File: config.mk
export PLATFORM = ihp-sg13g2
export DESIGN_NAME = rcv_fifo_buffer
export DESIGN_NICKNAME = d
export VERILOG_FILES = /design/src/rtl/rcv_fifo_pkg.sv /design/src/rtl/rcv_fifo_ptr.sv /design/src/rtl/rcv_fifo_buffer.sv
export SDC_FILE = /design/constraint.sdc
export NUM_CORES = 1
export LEC_CHECK = 0
export BUFFER_PORTS_ARGS = -buffer_cell sg13g2_buf_1
export CAP_MARGIN = 10
export CORE_AREA = 18 18 128 131
export CTS_BUF_LIST = sg13g2_buf_2 sg13g2_buf_4 sg13g2_buf_8
export DETAILED_ROUTE_END_ITERATION = 8
export DIE_AREA = 0 0 146 149
export PLACE_DENSITY = 0.45
export SLEW_MARGIN = 20
export SYNTH_ARGS = -nofsm -noshare
export SYNTH_HDL_FRONTEND = slang
export SYNTH_SLANG_ARGS = --single-unit
File: constraint.sdc
create_clock -name clk -period 1.5 [get_ports clk]
set_input_delay 0.15 -clock clk [delete_from_list [all_inputs] [get_ports clk]]
set_output_delay 0.15 -clock clk [all_outputs]
set_load 0.01 [all_outputs]
File: src/rtl/rcv_fifo_pkg.sv
// Shared types and constants for the 3-row USB receive FIFO.
// Row pointers run 0..2 and carry a wrap toggle for full/empty disambiguation.
package rcv_fifo_pkg;

  localparam int FIFO_ROWS = 3;
  localparam int PTR_W     = 2;
  localparam logic [PTR_W-1:0] PTR_MAX = 2'd2;

  typedef struct packed {
    logic             tog;
    logic [PTR_W-1:0] ptr;
  } fifo_ptr_t;

  function automatic logic [PTR_W-1:0] ptr_next(input logic [PTR_W-1:0] p);
    return (p == PTR_MAX) ? '0 : p + 1'b1;
  endfunction

endpackage

File: src/rtl/rcv_fifo_ptr.sv
// Row counter 0->1->2->0 with a toggle that flips on each wrap.
// Used for both the head (read) and tail (write) side of the FIFO.
module rcv_fifo_ptr
  import rcv_fifo_pkg::*;
(
  input  logic      clk,
  input  logic      n_rst,
  input  logic      step,
  input  logic      clr,
  output fifo_ptr_t value
);

  always_ff @(posedge clk or negedge n_rst) begin
    if (!n_rst) begin
      value <= '0;
    end else if (clr) begin
      value <= '0;
    end else if (step) begin
      value.ptr <= ptr_next(value.ptr);
      if (value.ptr == PTR_MAX) value.tog <= ~value.tog;
    end
  end

  // Row index 3 has no storage behind it and must never be reached.
  ptr_in_range: assert property (@(posedge clk) disable iff (!n_rst) value.ptr != 2'd3);

endmodule

File: src/rtl/rcv_fifo_buffer.sv
// 3-row receive FIFO between the USB RX byte stage and the AHB packet reader.
// Registered read data, pointer+toggle full/empty, sticky overflow/underflow flags.
module rcv_fifo_buffer
  import rcv_fifo_pkg::*;
#(
  parameter int DATA_W = 8
) (
  input  logic              clk,
  input  logic              n_rst,
  input  logic              wr_en,
  input  logic [DATA_W-1:0] wr_data,
  input  logic              rd_en,
  input  logic              flush,
  input  logic              err_clr,
  output logic [DATA_W-1:0] rd_data,
  output logic              rd_valid,
  output logic              full,
  output logic              empty,
  output logic [1:0]        count,
  output logic              overflow_err,
  output logic              underflow_err
);

  fifo_ptr_t         head_q;
  fifo_ptr_t         tail_q;
  logic [DATA_W-1:0] mem [FIFO_ROWS];
  logic              push_ok;
  logic              pop_ok;
  logic [2:0]        count_w;

  // Status is derived from registered pointers only, so a pop never frees a slot
  // for a push in the same cycle.
  assign empty   = (head_q.ptr == tail_q.ptr) && (head_q.tog == tail_q.tog);
  assign full    = (head_q.ptr == tail_q.ptr) && (head_q.tog != tail_q.tog);
  assign push_ok = wr_en && !full && !flush;
  assign pop_ok  = rd_en && !empty && !flush;

  always_comb begin
    count_w = {1'b0, tail_q.ptr} - {1'b0, head_q.ptr};
    if (head_q.tog != tail_q.tog) count_w = count_w + 3'(FIFO_ROWS);
  end
  assign count = count_w[1:0];

  rcv_fifo_ptr u_tail (
    .clk   (clk),
    .n_rst (n_rst),
    .step  (push_ok),
    .clr   (flush),
    .value (tail_q)
  );

  rcv_fifo_ptr u_head (
    .clk   (clk),
    .n_rst (n_rst),
    .step  (pop_ok),
    .clr   (flush),
    .value (head_q)
  );

  always_ff @(posedge clk) begin
    if (push_ok) mem[tail_q.ptr] <= wr_data;
  end

  // Read stage: rd_data holds its last popped row until the next pop.
  always_ff @(posedge clk or negedge n_rst) begin
    if (!n_rst) begin
      rd_data  <= '0;
      rd_valid <= 1'b0;
    end else begin
      rd_valid <= pop_ok;
      if (pop_ok) rd_data <= mem[head_q.ptr];
    end
  end

  always_ff @(posedge clk or negedge n_rst) begin
    if (!n_rst) begin
      overflow_err  <= 1'b0;
      underflow_err <= 1'b0;
    end else if (flush) begin
      overflow_err  <= 1'b0;
      underflow_err <= 1'b0;
    end else begin
      overflow_err  <= (wr_en && full)  || (overflow_err  && !err_clr);
      underflow_err <= (rd_en && empty) || (underflow_err && !err_clr);
    end
  end

endmodule

==> reports/summary.txt <==
# hold bufs at CTS: 0
Via count: 1294
Global-route wire length before repair: 9.61 mm
All-Layer GR Usage: 4.15%
Final wirelength: 6.10 mm
Cell Pwr Density: 726 nW/um^2
Maximum clock insertion buffer count: 2
Ports: 29
TNS Setup: 0 ps
Largest net degree at the start of global routing: 9
Critical Path Source Type: flop
Max-fanout violation count: 0
Iteration-0 DRC Markers: 67
Clk sinks: 41
Initial DRT Pass Iterations: 4
Layout cell share with drive strength beyond 1: 6.94%
Crit-path max FO: 4
Internal: 2.38 mW
Outcome: finished clean
CTS Buf Count: 9
Die area: 21800 um^2
CP required: 1350 ps
Avg WL per Cell: 24.9 um
Buf/Inv on CP: 2
Post-CTS sizing: 0
Max Slew Vio Count: 0
Sequential group share of total power: 66.7%
Avg Vias per Cell: 5.28
Synth warnings: 1
Post-CTS Setup Inserts: 0
Clk_skew: 7.03 ps
Layout Nets: 254
Worst slew pin tran: 254 ps
Initial core utilization: 29.5%
Max incr delay on CP: 220 ps
Slew margin rel.: 89.9%
# port buffers: 28
Number of well taps: 0
Psw: 595 uW
Max VDD drop: 3.32 mV
CP arrival: 1130 ps
Max-cap viol count: 0
Die width: 146 um
Post-layout min period: 1280 ps
Crit path max-delay family: XOR/XNOR gates
Period utilization: 85.2%
Synthesized cell area: 3540 um^2
Initial antenna violation count: 0
Element type at the critical path end: output port
DRC: 0
Critical-path top delay cell: dfrbpq_1
Distinct cells, synth: 25
Fin. Hold Viols: 0
Die height: 149 um
Synth Register Bits: 41
Rows: 29
Grt total ovfl: 0
CTS Root Cell: buf_4
Seq/Total Area, Yosys: 56.8%
Core footprint: 12000 um^2
Clk network pwr share: 17.1%
Post-route ant nets: 0
WHS: 138 ps
Syn Area/Cell: 20.7 um^2
Hold Path Class: in2reg
Synth-to-layout area growth: 15.9%
Number of global-route vias before repair: 1415
Final setup fails: 0
Sw Share: 20.0%
P_leak: 508 nW
CP Class: reg2out
Max Clk Rate: 0.782 GHz
Synth Instances: 171
Logic pwr share: 16.3%
H-tree depth: 3
Crit path cell chain: xor2_1 > buf_1 > a21oi_1 > a21oi_1 > xnor2_1 > buf_1
Clock latency on the worst-skew pair: 230 ps
GPL Wtd Cong: 0.474
Dpl hpwl: 4.48 mm
TritonCTS clock tree: done
Clk pin slew, worst setup/hold paths: 50 ps
RSZ-0062 raised after global routing: no
N_diodes: 0
-- metal layers --
layer	vias up	wire, um	global-route usage, %
Metal2	544	3140	9.90
Metal3	4	2950	7.07
Metal1	746	-	-
Metal5	-	0	0
Metal4	0	6	0
-- flip-flops by register name, summed over array words and instances (netlist names) --
signal         cells
underflow_err      1
mem               24
rd_valid           1
u_head.value       3
rd_data            8
overflow_err       1
u_tail.value       3
-- power by group through the flow --
stage	Combinational, mW	Clock [mW]	Sequential (mW)
finish	0.484	0.508	1.98
global route	0.546	0.582	2.01
CTS	0.499	0.529	1.99
detailed placement	0.499	0	2.00
global placement	0.497	0	2.00
floorplan	0.324	0	2.00
-- worst reg2reg max path: stages (launching register included) --
cell and delay, ps:
dfrbpq_1 260, xnor2_1 170, nand3_1 240, nand4_1 100, buf_2 180, mux2_1 190
-- area by class of cell --
class                      count  area (um^2)
multi-input combinational    110         1360
fill                         789         7900
inverter                      10         59.9
clock inverter                 7         38.1
tie                           24          174
timing repair buffer          44          327
clock buffer                   9          131
sequential                    41         2010
-- final timing paths --
| check | start | end | slack (ps) | depth (start not counted) |
|---|---|---|---|---|
| max reg2reg | u_head.value[0] | mem[0][1] | 230 | 5 |
| max in group asynchronous | n_rst | rd_data[7] | 950 | 2 |
| max | u_tail.value[2] | count[1] | 220 | 6 |
| min in group asynchronous | n_rst | overflow_err | 220 | 1 |
| min | wr_data[3] | mem[0][3] | 140 | 2 |
| min reg2reg | rd_data[2] | rd_data[2] | 320 | 1 |
-- logic make-up after synthesis --
logic type                count (synthesis)  synth area share, %
AOI/OAI and AO/OA                        30                 7.80
xor gates and xnor gates                  7                 2.87
buffers and inverters                    19                 4.57
DFF                                      41                 56.8
muxes                                    32                 16.4
other                                     1                0.205
and+or+nand+nor                          41                 11.3
-- cells in the final DEF, fill, tap and decap left out --
master    count
buf_4         9
nor2_1        4
xnor2_1       4
xor2_1        3
and2_1        9
nand2_1      11
nand3_1       4
inv_4         1
nor4_2        2
a21oi_1      15
or3_1         1
buf_1        40
a22oi_1       2
o21ai_1      13
dfrbpq_1     41
mux2_1       32
nor4_1        2
or4_1         2
inv_1        16
buf_2         4
nor3_2        1
tiehi        24
nand4_1       3
nor2b_1       1
nor3_1        1
-- cells in the mapped netlist, drive strengths merged --
cell type	instances	area share [%]
nor2	4	0.82
dfrbpq	41	57
nor2b	1	0.26
nand4	3	0.92
xnor2	4	1.6
o21ai	13	3.3
or4	2	0.82
xor2	3	1.2
nor3	2	0.72
a22oi	2	0.61
buf	9	2.9
nand2	11	2.3
or3	1	0.36
tiehi	1	0.21
nand3	4	1.0
a21oi	15	3.8
and2	9	2.3
inv	10	1.7
nor4	4	1.8
mux2	32	16
-- stage by stage --
stage / area [um^2] / power, mW / std cells / setup slack [ps] / util (%)
floorplan: 3700 / 2.32 / 194 / 255 / -
global placement: 3930 / 2.50 / 229 / 254 / 32.7
detailed placement: 3930 / 2.50 / 229 / 252 / 32.7
CTS: 4100 / 3.01 / 245 / 212 / 34.2
global route: 4100 / 3.13 / 245 / 99.0 / 34.2
finish: 4100 / 2.97 / 245 / 221 / 34.2
No activity file was read; power rests on OpenSTA's default activity.
